[src/rtl/craft_pkg.sv]
// Shared CRAFT types and tables: nibble-vector type (I0 at index 0), S-box,
// nibble permutation P and tweak permutation Q.
package craft_pkg;
  localparam int NUM_ROUNDS_DEF = 32;

  typedef logic [3:0]        nib_t;
  typedef nib_t [0:15]       nvec_t;
  typedef enum logic [1:0] {S_IDLE, S_RUN, S_DONE} fsm_t;

  // Entry i of each table sits in nibble slot i.
  localparam nvec_t SBOX = 64'hcad3ebf789150246;
  localparam nvec_t P    = 64'hfcdea98b65471230;
  localparam nvec_t Q    = 64'hcaf5e892b374601d;

  function automatic nvec_t permute(input nvec_t x, input nvec_t tab);
    nvec_t y;
    for (int i = 0; i < 16; i++) y[i] = x[tab[i]];
    return y;
  endfunction
endpackage

[src/rtl/craft_round.sv]
// One combinational CRAFT round; the final round stops after AddTweakey.
module craft_round
  import craft_pkg::*;
(
  input  logic [63:0] state,
  input  logic [7:0]  rc,
  input  logic [63:0] tk,
  input  logic        last,
  output logic [63:0] nxt
);
  nvec_t s, mc, at, pn, sb;
  logic  unused;

  assign s      = state;
  assign unused = rc[3];

  always_comb begin
    mc = s;
    for (int j = 0; j < 4; j++) begin
      mc[j]   = s[j] ^ s[j+8] ^ s[j+12];
      mc[j+4] = s[j+4] ^ s[j+12];
    end
    at    = mc;
    at[4] = mc[4] ^ rc[7:4];
    at[5] = mc[5] ^ {1'b0, rc[2:0]};
    at    = at ^ nvec_t'(tk);
    pn    = permute(at, P);
    for (int i = 0; i < 16; i++) sb[i] = SBOX[pn[i]];
    nxt = last ? at : sb;
  end
endmodule

[src/rtl/craft_encrypt_core.sv]
// Iterative CRAFT encryption: one round per clock, external round-constant source.
module craft_encrypt_core
  import craft_pkg::*;
#(
  parameter int NUM_ROUNDS = NUM_ROUNDS_DEF
) (
  input  logic         clk,
  input  logic         rst,
  input  logic         start,
  input  logic [63:0]  pt,
  input  logic [127:0] key,
  input  logic [63:0]  tweak,
  input  logic [7:0]   rc,
  output logic         rc_rst,
  output logic         busy,
  output logic         done,
  output logic [63:0]  ct
);
  localparam int RW = (NUM_ROUNDS > 4) ? $clog2(NUM_ROUNDS) : 2;

  fsm_t             state, nstate;
  logic [RW-1:0]    r;
  logic [63:0]      st, rnd;
  logic [3:0][63:0] tk;
  logic [63:0]      qt;
  logic             last;

  assign last = (r == RW'(NUM_ROUNDS - 1));
  assign qt   = permute(tweak, Q);

  always_ff @(posedge clk) begin
    if (!rst) state <= S_IDLE;
    else      state <= nstate;
  end

  always_comb begin
    nstate = state;
    busy   = 1'b1;
    rc_rst = 1'b1;
    unique case (state)
      S_IDLE: begin
        busy = 1'b0;
        if (start) nstate = S_RUN;
      end
      S_RUN: begin
        rc_rst = 1'b0;
        if (last) nstate = S_DONE;
      end
      S_DONE:  nstate = S_IDLE;
      default: nstate = S_IDLE;
    endcase
  end

  craft_round u_round (
    .state (st),
    .rc    (rc),
    .tk    (tk[r[1:0]]),
    .last  (last),
    .nxt   (rnd)
  );

  // The counter parks at the last round through DONE; only a new accept clears it.
  always_ff @(posedge clk) begin
    if (!rst) begin
      st   <= '0;
      tk   <= '0;
      r    <= '0;
      ct   <= '0;
      done <= 1'b0;
    end else begin
      done <= 1'b0;
      unique case (state)
        S_IDLE: if (start) begin
          st <= pt;
          tk <= {key[63:0] ^ qt, key[127:64] ^ qt, key[63:0] ^ tweak, key[127:64] ^ tweak};
          r  <= '0;
        end
        S_RUN: begin
          st <= rnd;
          if (last) begin
            ct   <= rnd;
            done <= 1'b1;
          end else begin
            r <= r + RW'(1);
          end
        end
        default: ;
      endcase
    end
  end
endmodule
[config.mk]
export PLATFORM = ihp-sg13g2
export DESIGN_NAME = craft_encrypt_core
export DESIGN_NICKNAME = d
export VERILOG_FILES = /design/src/rtl/craft_pkg.sv /design/src/rtl/craft_round.sv /design/src/rtl/craft_encrypt_core.sv
export SDC_FILE = /design/constraint.sdc
export NUM_CORES = 1
export LEC_CHECK = 0
export ABC_AREA = 1
export BUFFER_PORTS_ARGS = -buffer_cell sg13g2_buf_2
export CAP_MARGIN = 20
export CORE_AREA = 30 30 412 415
export DETAILED_ROUTE_END_ITERATION = 8
export DIE_AREA = 0 0 442 445
export REMOVE_ABC_BUFFERS = 1
export SLEW_MARGIN = 15
export SYNTH_ARGS = -nofsm -noshare
export SYNTH_HDL_FRONTEND = slang
export SYNTH_SLANG_ARGS = --single-unit
[constraint.sdc]
create_clock -name clk -period 1.6 [get_ports clk]
set_input_delay 0.24 -clock clk [delete_from_list [all_inputs] [get_ports clk]]
set_output_delay 0.24 -clock clk [all_outputs]
set_load 0.01 [all_outputs]
# Yosys cells after proc, flatten, opt, wreduce, memory -nomap -nowiden
# Memory sizes are Yosys's and may differ from the RTL's.
# Cells that the tools add are included.
# op_classes
add_sub_neg	1
n_reduce_logical	8
n_bitwise	35
magnitude_cmp	17
mux	46
n_eq_ne	5
# op_table
operator	n
$xor A64 B64 Y64	5
$mux W64	3
$bmux W64 S2	1
$mux W4	32
$pmux W64 S2	1
$ge A5 B5 Y1 const B	16
$not A4 Y5	16
$xor A4 B4 Y4	13
$mux W5	2
$pmux W5 S2	1
$reduce_and A2 Y1	5
$add A5 B1 Y5 const B	1
$eq A5 B5 Y1 const B	1
$mux W2	2
$ne A2 B2 Y1 const B	2
$pmux W2 S2	1
$xor A4 B3 Y4	1
$lt A2 B3 Y1 const B	1
$mux W1	3
$reduce_and A3 Y1	1
$eq A2 B1 Y1 const B	1
$logic_not A2 Y1	1
$ne A2 B1 Y1 const B	1
$reduce_bool A2 Y1	1
# word_totals
word_cells	137
output_inout_bits	67
mem_count	16
mem_bits_ro	1024
input_bits	267
ff_bits	392
# mem_list
memory	words	word_bits	rd	rd_clocked_by_memory_dff	write_ports	line	text
(no name shown)	16	4	1	0	0	craft_round.sv:28	for (int i = 0; i < 16; i++) sb[i] = SBOX[pn[i]];
(no name shown)	16	4	1	0	0	craft_round.sv:28	
(no name shown)	16	4	1	0	0	craft_round.sv:28	
(no name shown)	16	4	1	0	0	craft_round.sv:28	
(no name shown)	16	4	1	0	0	craft_round.sv:28	
(no name shown)	16	4	1	0	0	craft_round.sv:28	
10 more memories	n/a	n/a	n/a	n/a	n/a	n/a	

# Depth between registers and ports, before layout
# Gate-level depths: netlist of the first run.
# logic_depth
ltp_word	9
mapped_depth	16
mapped_depth_nobuf	13

# Cells and area by module
# Synthesis of the first run repeated with hierarchy kept, for this count alone.
# hier_totals
cells_unflattened	2843
hier_area_um2	42218.0
# modules_own_cells
module	cells_per_inst	instances	area_per_inst_um2
craft_encrypt_core	2344	1	37276.2
craft_round	499	1	4941.7

# Worst setup path before layout of the first run
# Ideal clock, no wire load.
# synth_path
path_type	reg-to-reg
start	register r[0]
end	register st[36]
path_stages_with_launch	16
required_time_ns	1.476
slack_ns	0.241
period_less_slack_ns	1.359
setup_time_ns	0.124
t_arrival_ns	1.235
path_cell_list	dfrbpq_1 buf_16 inv_8 buf_16 buf_16 buf_16 nand2_1 nand3_1 nand2_1 xnor2_1 nor2_1 o21ai_1 nand2_1 o21ai_1 nand2_2 a21oi_2
# synth_via
elab_chain_len	9
word_cells_on_any_way	10
# synth_lines
item	line	text
from (decl)	craft_encrypt_core.sv:22	logic [RW-1:0] r;
from (signal assigned)	craft_encrypt_core.sv:84	r <= r + RW'(1);
$bmux W64 S2	craft_encrypt_core.sv:57	.tk (tk[r[1:0]]),
$mux W64 (not written as such)	craft_encrypt_core.sv:57	
$xor A64 B64 Y64	craft_round.sv:26	at = at ^ nvec_t'(tk);
$not A4 Y5 (not written as such)	craft_round.sv:28	
$mem_v2 Z16 W4	n/a	
$mux W4 (not written as such) (2 in a row)	craft_round.sv:28	
$mux W64 (*)	craft_round.sv:29	nxt = last ? at : sb;
$pmux W64 S2 (*)	craft_encrypt_core.sv:72	unique case (state)
to (signal assigned)	craft_encrypt_core.sv:74	st <= pt;
to (signal assigned)	craft_encrypt_core.sv:79	st <= rnd;
to (decl)	craft_encrypt_core.sv:23	logic [63:0] st, rnd;
# Every way passes the cells marked *; elsewhere a longest branch is shown, timed or not. The select of a mux whose other input is x is not followed.
# A chain may end at the register's enable or synchronous reset.

# Worst setup path in the final report of the first run
# layout_path
start	register r[0]
end	register st[22]
# The elaborated chain is that of the path after synthesis.

==> reports/summary.log, run 1 <==
INFO  placed_design  place_hpwl=107mm
INFO  sta            fmax=588MHz
INFO  finish         nNetsFinal=4414
INFO  finish         n_fill_cell=9281
INFO  route          detailedRoute.firstPassIterationCount=5
INFO  floorplan      floorplan.initialDensity=29.9%
INFO  logic_synthesis synth_area=43500squm
INFO  logic_synthesis synth_compound_area_share=16.3%
INFO  pwr            power.internal=0.0233W
INFO  route          wl=129mm
INFO  sta            portion_of_the_clock_cycle_consumed_by_the_worst_path_in_the_final_layout=106%
INFO  pwr            switching_share=24.4%
INFO  route          drt-vias-per-instance=5.45
INFO  floorplan      die_height=445um
INFO  pwr            share_clk_of_total_power=29.3%
INFO  sta            time_the_final_worst_path_needs_with_i_o_delays_and_setup=1.70ns
INFO  global_routing antenna_violations_before_repair=0
INFO  sta            max_slew.worst_pin.slew=0.284ns
INFO  global_routing track_usage=8.19%
INFO  worst_setup_path worst-path-max-fanout=7
INFO  sta            final.setup_skew=0.00838ns
INFO  pwr            power.net_switching=0.00752W
INFO  worst_setup_path start_kind=flop
INFO  floorplan      row_count=101
INFO  cts            clk_pin_slew=0.03ns
INFO  worst_setup_path cp_data_arrival_time=1.88ns
INFO  placed_design  port_buffers=332
INFO  cts            clock_sink_count=392
INFO  logic_synthesis synth.avg_cell_area=14.5squm
INFO  sta            slew-limit-headroom=88.7%
INFO  logic_synthesis combinational_family_with_the_most_area_after_synthesis=compound AO/OA/AOI/OAI gates
INFO  cts            cts-root-to-sink-buffers=3
INFO  logic_synthesis synth-xor-area-share=12.7%
INFO  finish         drive_gt1_share=21.3%
INFO  run_status     failed_checks=negative setup slack
INFO  finish         insertedDiodeCount=0
INFO  global_routing pin_count_of_the_biggest_net_entering_global_routing=9
INFO  cts            cts-buffers-inserted=58
INFO  placed_design  gp_congestion=0.545
INFO  cts            ctsRootBufferMaster=sg13g2_buf_16
INFO  cts            cts_tree=built
INFO  cts            cts-htree-levels=3
INFO  sta            finalWorstSetupSlack=-0.101ns
INFO  floorplan      tap_cells=0
INFO  global_routing overflow=0
INFO  worst_setup_path timing.setup.critical_path_class=reg -> reg
INFO  worst_setup_path worst_setup_path_end_kind=flop
INFO  sta            fin_tns_setup=-1.78ns
INFO  pwr            totalPowerFinal=0.0309W
INFO  pwr            power.sequential.fraction=47.0%
INFO  floorplan      fp.coreArea=146000squm
INFO  sta            final_setup_violation_count=57
INFO  pwr            leakage=5850nW
INFO  logic_synthesis synth_seq_area_share=44.2%
INFO  logic_synthesis share_of_synthesized_area_spent_on_multiplexers=0%
INFO  placed_design  pre_cts_slack=-0.249ns
INFO  global_routing grt_first_pass_wirelength=179mm
INFO  route          dr.first_iter.drc_count=1358
INFO  pwr            power_density=538nW/um^2
INFO  sta            rsz0062_at_grt=yes
INFO  logic_synthesis post_synthesis_cell_count=3009
INFO  route          residual_antenna_violating_net_count_after_detailed_routing=0
INFO  floorplan      boundaryPins=334
INFO  logic_synthesis synth.distinct_cells=28
INFO  worst_setup_path worst_ep_required_time=1.77ns
INFO  run_status     status=finished, violations left
INFO  sta            final-hold-violation-count=0
INFO  floorplan      die_area=197000squm
INFO  sta            fin_hold_ws=0.172ns
INFO  route          route.detailed.wl_per_inst=31.2um
INFO  cts            clock_network_latency_to_the_later_pin_of_the_worst_skew_pair=0.30ns
INFO  global_routing number_of_global_route_vias_before_repair=22.8k
INFO  finish         area_growth_syn_to_layout=31.8%
INFO  sta            drv_fanout=0
INFO  route          route.vias.total=22.6k
INFO  sta            final-max-slew-violation-count=0
INFO  logic_synthesis synth_seq_cells=392
INFO  logic_synthesis post_synth_and_or_nand_nor_area_fraction=15.8%
INFO  run            maxCapViolations=0
INFO  pwr            peakVddDrop=29700uV
INFO  pwr            comb_power_share=23.7%
INFO  route          drt_drc_violations_left=0
INFO  floorplan      die-width=442um
INFO  logic_synthesis yosysWarningCount=1
INFO  hold_path      worst_hold_path_type=in -> reg
[cell families after synthesis]
family | Yosys count
other | 1
xor gates and xnor gates | 381
buffers and inverters | 599
and+or+nand+nor | 882
AOI/OAI and AO/OA | 754
DFF | 392
[layer usage]
layer	GRT usage, %	wire length (um)
Metal2	19.4	65700
Metal3	13.7	59000
Metal4	0.162	4630
Metal5	0.0188	53
[timing repair]
| action | CTS | global route |
|---|---|---|
| pin swaps | 55 | 127 |
| hold buffers | 0 | 0 |
| resized for setup | 87 | 275 |
| endpoints found under the setup margin | 113 | 121 |
| setup buffers | 38 | 61 |
[final cells by class]
class	count	area, sq um	share of cell area [%]
multi-input cells	2017	20200	35.2
inverters	338	1960	3.42
tie cells	392	2840	4.96
flip-flops and latches	392	19200	33.5
repair buffers	948	10200	17.8
clock buffers	65	2950	5.14
[cells in the final DEF (no fill, tap or decap), drive strengths merged, types with 59 or more instances in the layout]
cell,instances
buf,1013
nand2,607
o21ai,401
tiehi,392
dfrbpq,392
inv,338
xor2,282
a21oi,275
nand3,162
xnor2,99
a22oi,59
[Yosys cell counts]
cell type	number	area, sq um
sg13g2_tiehi	1	7.26
sg13g2_nand2_2	13	142
sg13g2_a21oi_2	9	131
sg13g2_nand2b_1	17	154
sg13g2_inv_4	2	21.8
sg13g2_inv_1	319	1740
sg13g2_buf_8	20	472
sg13g2_o21ai_1	401	3640
sg13g2_nor2_1	47	341
sg13g2_a21o_1	2	25.4
sg13g2_inv_2	16	116
sg13g2_dfrbpq_1	392	19200
sg13g2_nor2b_1	25	227
sg13g2_nor2_2	9	98.0
sg13g2_buf_1	160	1160
sg13g2_buf_16	11	499
sg13g2_buf_2	49	445
sg13g2_nor3_1	8	72.6
sg13g2_inv_8	1	18.1
sg13g2_a221oi_1	17	247
sg13g2_nand2_1	594	4310
sg13g2_xor2_1	282	4090
sg13g2_nand3_1	162	1470
sg13g2_buf_4	21	305
sg13g2_xnor2_1	99	1440
sg13g2_a22oi_1	59	640
sg13g2_a21oi_1	266	2410
sg13g2_and2_1	7	63.5
[through the flow]
step | std cells | instance area, sq um | util [%]
finish | 4152 | 57300 | 39.3
global route | 4152 | 57300 | 39.3
CTS | 4101 | 55400 | 38.0
detailed placement | 4001 | 51700 | 35.5
global placement | 3999 | 51700 | 35.5
floorplan | 3139 | 43400 | -
[worst paths after layout]
check	start	end	slack, ns	cells after the start
worst max-delay path	r[0]	st[22]	-0.10	13
worst min-delay path	key[54]	tk[118]	0.17	4
worst max register to register	r[0]	st[22]	-0.10	13
worst min register to register	tk[135]	tk[135]	0.28	2
[registers in the layout, indices dropped and copies added, names as in the netlist]
register  count
st           64
ct           64
r             5
done          1
state         2
tk          256
[power groups by stage]
stage / Sequential (W) / Clock, W / Combinational [W]
final: 0.0145 / 0.00905 / 0.00732
after global routing: 0.0145 / 0.00942 / 0.00793
after CTS: 0.0145 / 0.00907 / 0.00642
after detailed placement: 0.0146 / 0 / 0.00612
after global placement: 0.0146 / 0 / 0.00603
after floorplan: 0.0145 / 0 / 0.00334
[critical path, stage by stage, from the launching register on]
cell	delay (ns)
sg13g2_dfrbpq_2	0.22
sg13g2_buf_16	0.11
sg13g2_buf_16	0.08
sg13g2_buf_16	0.08
sg13g2_buf_16	0.07
sg13g2_o21ai_1	0.10
sg13g2_a22oi_1	0.12
sg13g2_buf_2	0.13
sg13g2_xnor2_1	0.14
sg13g2_inv_2	0.06
sg13g2_nand2_2	0.06
sg13g2_o21ai_1	0.20
sg13g2_nand3_1	0.13
sg13g2_a21oi_1	0.08
Power figures use the tool's default switching activity.
==> inputs of run 2 (changes only) <==
--- a/config.mk
+++ b/config.mk
@@ -8,9 +8,12 @@
 export ABC_AREA = 1
 export BUFFER_PORTS_ARGS = -buffer_cell sg13g2_buf_2
 export CAP_MARGIN = 20
+export CELL_PAD_IN_SITES_DETAIL_PLACEMENT = 1
+export CELL_PAD_IN_SITES_GLOBAL_PLACEMENT = 2
 export CORE_AREA = 30 30 412 415
 export DETAILED_ROUTE_END_ITERATION = 8
 export DIE_AREA = 0 0 442 445
+export PLACE_DENSITY_LB_ADDON = 0.1
 export REMOVE_ABC_BUFFERS = 1
 export SLEW_MARGIN = 15
 export SYNTH_ARGS = -nofsm -noshare
==> constraint.sdc (replaced) <==
create_clock -name clk -period 2.2 [get_ports clk]
set_input_delay 0.33 -clock clk [delete_from_list [all_inputs] [get_ports clk]]
set_output_delay 0.33 -clock clk [all_outputs]
set_load 0.01 [all_outputs]
==> reports/summary.log, run 2 (synthesis results as in run 1) <==
INFO  run_status     status=completed
INFO  finish         nNetsFinal=4107
INFO  route          wl=135mm
INFO  worst_setup_path timing.critical_path.slowest_cell_delay=0.30ns
INFO  worst_setup_path worst_setup_path_end_kind=flop
INFO  floorplan      die_area=197000squm
INFO  worst_setup_path setup.reg_to_reg.worst_slack=0.18ns
INFO  finish         drive_gt1_share=13.4%
INFO  cts            cts-buffers-inserted=58
INFO  route          route.vias.total=21.1k
INFO  floorplan      tap_cells=0
INFO  finish         final_common_cell=sg13g2_nand2_1
INFO  finish         biggestRegsByFlops=tk x256, ct x64, st x64
INFO  sta            rsz0062_at_grt=no
INFO  route          drt-vias-per-instance=5.49
INFO  sta            final.setup_skew=0.00837ns
INFO  cts            clk_pin_slew=0.03ns
INFO  cts            cts-root-to-sink-buffers=3
INFO  finish         registers.top_by_ff_count=tk
INFO  hold_path      worst_hold_path_type=in -> reg
INFO  placed_design  port_buffers=332
INFO  floorplan      boundaryPins=334
INFO  pwr            leakage=5760nW
INFO  cts            clock_sink_count=392
INFO  placed_design  pre_cts_slack=-0.0124ns
INFO  floorplan      fp.coreArea=146000squm
INFO  sta            fmax=496MHz
INFO  worst_setup_path timing.setup.critical_path_class=reg -> reg
INFO  route          dr.first_iter.drc_count=895
INFO  cts            hold_buffers=0
INFO  sta            max_slew.worst_pin.slew=0.867ns
INFO  pwr            power_density=406nW/um^2
INFO  placed_design  place_area=49000squm
INFO  global_routing number_of_global_route_vias_before_repair=23.2k
INFO  sta            drv_fanout=0
INFO  placed_design  gp_congestion=0.533
INFO  floorplan      floorplan.initialDensity=29.9%
INFO  finish         most-common-layout-cells=594 x sg13g2_nand2_1, 401 x sg13g2_o21ai_1, 392 x sg13g2_dfrbpq_1, 392 x sg13g2_tiehi, 380 x sg13g2_buf_2
INFO  floorplan      die-width=442um
INFO  cts            ctsRootBufferMaster=sg13g2_buf_16
INFO  cts            cts_tree=built
INFO  route          drt_drc_violations_left=0
INFO  global_routing grt_first_pass_wirelength=190mm
INFO  worst_setup_path cp_data_arrival_time=2.19ns
INFO  finish         insertedDiodeCount=0
INFO  global_routing track_usage=8.68%
INFO  finish         area_growth_syn_to_layout=19.7%
INFO  worst_setup_path start_kind=flop
INFO  sta            time_the_final_worst_path_needs_with_i_o_delays_and_setup=2.02ns
INFO  sta            final_setup_violation_count=0
INFO  placed_design  dp_cells=3768
INFO  sta            finalWorstSetupSlack=0.185ns
INFO  cts            clock_network_latency_to_the_later_pin_of_the_worst_skew_pair=0.30ns
INFO  global_routing pin_count_of_the_biggest_net_entering_global_routing=9
INFO  finish         postLayoutCellArea=52100squm
INFO  route          route.detailed.wl_per_inst=35.0um
INFO  sta            portion_of_the_clock_cycle_consumed_by_the_worst_path_in_the_final_layout=91.6%
INFO  worst_setup_path worst-path-max-fanout=8
INFO  finish         largest_register_ffs=256
INFO  sta            final-max-slew-violation-count=0
INFO  finish         n_fill_cell=10.7k
INFO  finish         layout.core_utilization=35.7%
INFO  sta            fin_tns_setup=0ns
INFO  worst_setup_path master_of_the_slowest_instance_on_the_critical_path=sg13g2_dfrbpq_1
INFO  floorplan      die_height=445um
INFO  placed_design  place_hpwl=113mm
INFO  global_routing overflow=0
INFO  sta            slew-limit-headroom=65.4%
INFO  pwr            peakVddDrop=11000uV
INFO  route          detailedRoute.firstPassIterationCount=5
INFO  worst_setup_path worst_ep_required_time=2.37ns
INFO  global_routing antenna_violations_before_repair=1
INFO  cts            cts-htree-levels=3
INFO  finish         final_cell_count_no_fill=3845
INFO  route          residual_antenna_violating_net_count_after_detailed_routing=0
INFO  worst_setup_path crit_path_cell_trace=inv_8 > buf_8 > buf_8 > buf_1 > nor2_1 > nor3_1 > a21oi_1 > xnor2_1 > inv_1 > a21oi_2 > nand2_1 > nand2_2 > nand2_1 > a21oi_1
INFO  run            maxCapViolations=0
INFO  floorplan      row_count=101
INFO  sta            final-hold-violation-count=0
==> run 2: changes by cell type in the layout (fill, tap and decap cells not counted), moves of 17 or more <==
cell            before  now
sg13g2_a21oi_1     238  266
sg13g2_a21oi_2      37    9
sg13g2_buf_1       365  240
sg13g2_buf_16       93   66
sg13g2_buf_2       457  380
sg13g2_buf_4        22    5
sg13g2_buf_8        76   15
sg13g2_nand2_1     464  594
sg13g2_nand2_2     143   13
==> run 2: final timing paths <==
path / start / to / cells after the start
worst max register to register: r[0] / st[12] / 14
worst min-delay path: key[35] / tk[99] / 4
worst min register to register: tk[198] / tk[198] / 2
worst max-delay path: r[0] / st[12] / 14
==> run 2: timing repair <==
item	CTS	global route
setup endpoints to repair	4	42
setup buffers	0	12
gates resized for setup	1	2
cloned	0	0
pin swaps	0	8
==> run 2: final cells by class <==
cell class	count	area [sq um]	share of cell area, %
timing repair buffer	641	5660	10.9
sequential	392	19200	36.9
tie	392	2840	5.47
multi-input combinational	2017	19500	37.5
inverter	338	1890	3.64
clock buffer	65	2950	5.66
==> run 2: critical path, delay by kind of cell, from the launching register on <==
family | cells | cell delay, ns
AOI/OAI and AO/OA | 3 | 0.41
xor gates and xnor gates | 1 | 0.29
buffers and inverters | 5 | 0.54
DFF | 1 | 0.30
and+or+nand+nor | 5 | 0.34
==> run 2: routing by layer <==
layer / track usage, % / wire, um / part of all wire (%)
Metal2: 20.5 / 71200 / 53
Metal3: 14.8 / 62300 / 46
Metal4: 0.0489 / 1220 / 0.91
Metal5: 0 / 20 / 0.015
==> run 2: power by group <==
group	switching, W	internal, W	total (W)
Clock	0.00236	0.00429	0.00666
Sequential	0.000233	0.0103	0.0105
Combinational	0.00254	0.00140	0.00395
Total	0.00514	0.0160	0.0212
==> run 2: per-stage QoR <==
step	hold WS, ns	total power (W)
2_1_floorplan	0.265	0.0130
3_3_place_gp	0.276	0.0145
3_5_place_dp	0.279	0.0145
4_1_cts	0.183	0.0212
5_1_grt	0.188	0.0220
6_report	0.267	0.0212
==> inputs of run 3 (changes only) <==
--- a/config.mk
+++ b/config.mk
@@ -13,6 +13,7 @@
 export CORE_AREA = 30 30 412 415
 export DETAILED_ROUTE_END_ITERATION = 8
 export DIE_AREA = 0 0 442 445
+export GPL_TIMING_DRIVEN = 0
 export PLACE_DENSITY_LB_ADDON = 0.1
 export REMOVE_ABC_BUFFERS = 1
 export SLEW_MARGIN = 15
==> constraint.sdc (replaced) <==
create_clock -name clk -period 1.9 [get_ports clk]
set_input_delay 0.285 -clock clk [delete_from_list [all_inputs] [get_ports clk]]
set_output_delay 0.285 -clock clk [all_outputs]
set_load 0.01 [all_outputs]
==> reports/summary.log, run 3 (synthesis results as in run 1) <==
INFO  run_status     status=completed
INFO  finish         drive_gt1_share=20.6%
INFO  finish         final_cell_count_no_fill=4001
INFO  route          detailedRoute.firstPassIterationCount=4
INFO  worst_setup_path start_kind=flop
INFO  placed_design  port_buffers=332
INFO  floorplan      tap_cells=0
INFO  cts            clock_network_latency_to_the_later_pin_of_the_worst_skew_pair=0.31ns
INFO  pwr            power.internal=0.0193W
INFO  cts            cts-buffers-inserted=58
INFO  floorplan      fp.coreArea=146000squm
INFO  sta            slew-limit-headroom=84.1%
INFO  worst_setup_path cp_data_arrival_time=2.08ns
INFO  worst_setup_path crit_path_cell_trace=buf_8 > buf_16 > nand3_1 > nor2b_1 > inv_2 > nor2_2 > buf_8 > buf_16 > inv_16 > nor2_2 > buf_8 > buf_16 > inv_16 > buf_16 > nor2_2 > buf_2 > buf_8 > buf_16 > buf_16 > buf_1 > nand2_2 > nand2_2
INFO  pwr            power.net_switching=0.00651W
INFO  finish         nNetsFinal=4263
INFO  sta            fmax=529MHz
INFO  finish         most-common-layout-cells=496 x sg13g2_nand2_1, 401 x sg13g2_o21ai_1, 393 x sg13g2_buf_2
INFO  route          residual_antenna_violating_net_count_after_detailed_routing=0
INFO  worst_setup_path timing.setup.critical_path_class=reg -> reg
INFO  cts            cts-root-to-sink-buffers=3
INFO  finish         area_growth_syn_to_layout=31.0%
INFO  placed_design  place_area=48500squm
INFO  route          drt-vias-per-instance=5.56
INFO  run            maxCapViolations=0
INFO  cts            cts_tree=built
INFO  global_routing pin_count_of_the_biggest_net_entering_global_routing=9
INFO  worst_setup_path worst_setup_path_end_kind=flop
INFO  cts            hold_buffers=0
INFO  worst_setup_path crit_top_cell=sg13g2_buf_16
INFO  finish         final_common_cell=sg13g2_nand2_1
INFO  pwr            peakVddDrop=9590uV
INFO  sta            final-hold-violation-count=0
INFO  finish         registers.top_by_ff_count=tk
INFO  global_routing antenna_violations_before_repair=0
INFO  floorplan      floorplan.initialDensity=29.9%
INFO  global_routing number_of_global_route_vias_before_repair=24.0k
INFO  placed_design  dp_cells=3752
INFO  sta            final.setup_skew=0.00895ns
INFO  finish         largest_register_ffs=256
INFO  worst_setup_path master_of_the_slowest_instance_on_the_critical_path=sg13g2_dfrbpq_2
INFO  finish         layout.core_utilization=39.1%
INFO  sta            finalWorstSetupSlack=0.0104ns
INFO  cts            ctsRootBufferMaster=sg13g2_buf_16
INFO  finish         biggestRegsByFlops=tk x256, ct x64, st x64
INFO  pwr            power.sequential.fraction=47.3%
INFO  floorplan      row_count=101
INFO  finish         postLayoutCellArea=57000squm
INFO  pwr            comb_power_share=22.5%
INFO  placed_design  place_hpwl=124mm
INFO  sta            final-max-slew-violation-count=0
INFO  pwr            share_clk_of_total_power=30.2%
INFO  sta            portion_of_the_clock_cycle_consumed_by_the_worst_path_in_the_final_layout=99.5%
INFO  floorplan      boundaryPins=334
INFO  placed_design  pre_cts_slack=-4.22ns
INFO  floorplan      die_area=197000squm
INFO  sta            drv_fanout=0
INFO  floorplan      die_height=445um
INFO  sta            max_slew.worst_pin.slew=0.398ns
INFO  worst_setup_path crit_buf_inv=15
INFO  cts            clock_sink_count=392
INFO  worst_setup_path worst_ep_required_time=2.09ns
INFO  route          route.detailed.wl_per_inst=38.2um
INFO  sta            rsz0062_at_grt=yes
INFO  finish         insertedDiodeCount=0
INFO  cts            clk_pin_slew=0.03ns
INFO  global_routing grt_first_pass_wirelength=210mm
INFO  global_routing track_usage=9.79%
INFO  pwr            switching_share=25.2%
INFO  pwr            leakage=5560nW
INFO  global_routing overflow=0
INFO  floorplan      die-width=442um
INFO  worst_setup_path cpLargestDelayFamily=buffers and inverters
INFO  hold_path      worst_hold_path_type=in -> reg
INFO  cts            cts-htree-levels=3
INFO  placed_design  gp_congestion=0.532
INFO  route          dr.first_iter.drc_count=1069
INFO  worst_setup_path worst-path-max-fanout=8
INFO  pwr            power_density=453nW/um^2
INFO  sta            time_the_final_worst_path_needs_with_i_o_delays_and_setup=1.89ns
INFO  worst_setup_path timing.critical_path.slowest_cell_delay=0.20ns
INFO  route          route.vias.total=22.3k
INFO  sta            final_setup_violation_count=0
INFO  route          drt_drc_violations_left=0
INFO  route          wl=153mm
==> run 3: cell count changes in the layout (fill, tap and decap cells not counted), sizes merged <==
| cell | change |
|---|---|
| buf | +156 |
==> run 3: worst reg2reg max path: stages (launching register included) <==
cell             delay [ns]
sg13g2_dfrbpq_2        0.20
sg13g2_buf_8           0.08
sg13g2_buf_16          0.06
sg13g2_nand3_1         0.09
sg13g2_nor2b_1         0.10
sg13g2_inv_2           0.05
sg13g2_nor2_2          0.08
sg13g2_buf_8           0.09
sg13g2_buf_16          0.07
sg13g2_inv_16          0.02
sg13g2_nor2_2          0.08
sg13g2_buf_8           0.10
sg13g2_buf_16          0.07
sg13g2_inv_16          0.03
sg13g2_buf_16          0.06
sg13g2_nor2_2          0.08
sg13g2_buf_2           0.11
sg13g2_buf_8           0.08
sg13g2_buf_16          0.08
sg13g2_buf_16          0.08
sg13g2_buf_1           0.08
sg13g2_nand2_2         0.05
sg13g2_nand2_2         0.03
==> run 3: power groups by stage <==
stage | clock [W] | combinational [W] | sequential (W)
floorplan | 0 | 0.00281 | 0.0122
global placement | 0 | 0.00449 | 0.0124
detailed placement | 0 | 0.00457 | 0.0123
CTS | 0.00787 | 0.00535 | 0.0122
global route | 0.00819 | 0.00639 | 0.0123
finish | 0.00778 | 0.00581 | 0.0122
==> run 3: final timing paths <==
check	cells past startpoint	endpoint	slack, ns	from
max	22	ct[12]	0.01	r[0]
min	4	tk[229]	0.21	key[37]
max reg2reg	22	ct[12]	0.01	r[0]
min reg2reg	2	tk[42]	0.28	tk[42]
==> run 3: through the flow <==
step / total power (W) / hold slack [ns] / setup TNS [ns]
2_1_floorplan: 0.0150 / 0.265 / -1308.29
3_3_place_gp: 0.0169 / 0.277 / -3911.79
3_5_place_dp: 0.0169 / 0.281 / -717.64
4_1_cts: 0.0254 / 0.140 / -7.16
5_1_grt: 0.0268 / 0.154 / -3.20
6_report: 0.0258 / 0.213 / 0
==> run 3: layer usage <==
| metal | global-route usage, % | vias to the layer above | wire, um |
|---|---|---|---|
| Metal5 | 0 | - | 4 |
| Metal3 | 16.4 | 280 | 70000 |
| Metal4 | 0.104 | 2 | 2260 |
| Metal1 | - | 11500 | - |
| Metal2 | 23.4 | 10400 | 80500 |
==> run 3: layout make-up <==
type	count	area (sq um)
fill	10400	88700
inverter	338	2060
timing repair buffer	797	9940
multi-input combinational	2017	20000
sequential	392	19200
tie	392	2840
clock buffer	65	2950
==> run 3: what timing repair did <==
| action | 4_1_cts | 5_1_grt |
|---|---|---|
| gates resized for setup | 457 | 205 |
| cloned | 0 | 0 |
| pin swaps | 92 | 95 |
| setup buffers | 137 | 82 |
| endpoints found under the hold margin | 0 | 0 |
| endpoints found under the setup margin | 393 | 240 |
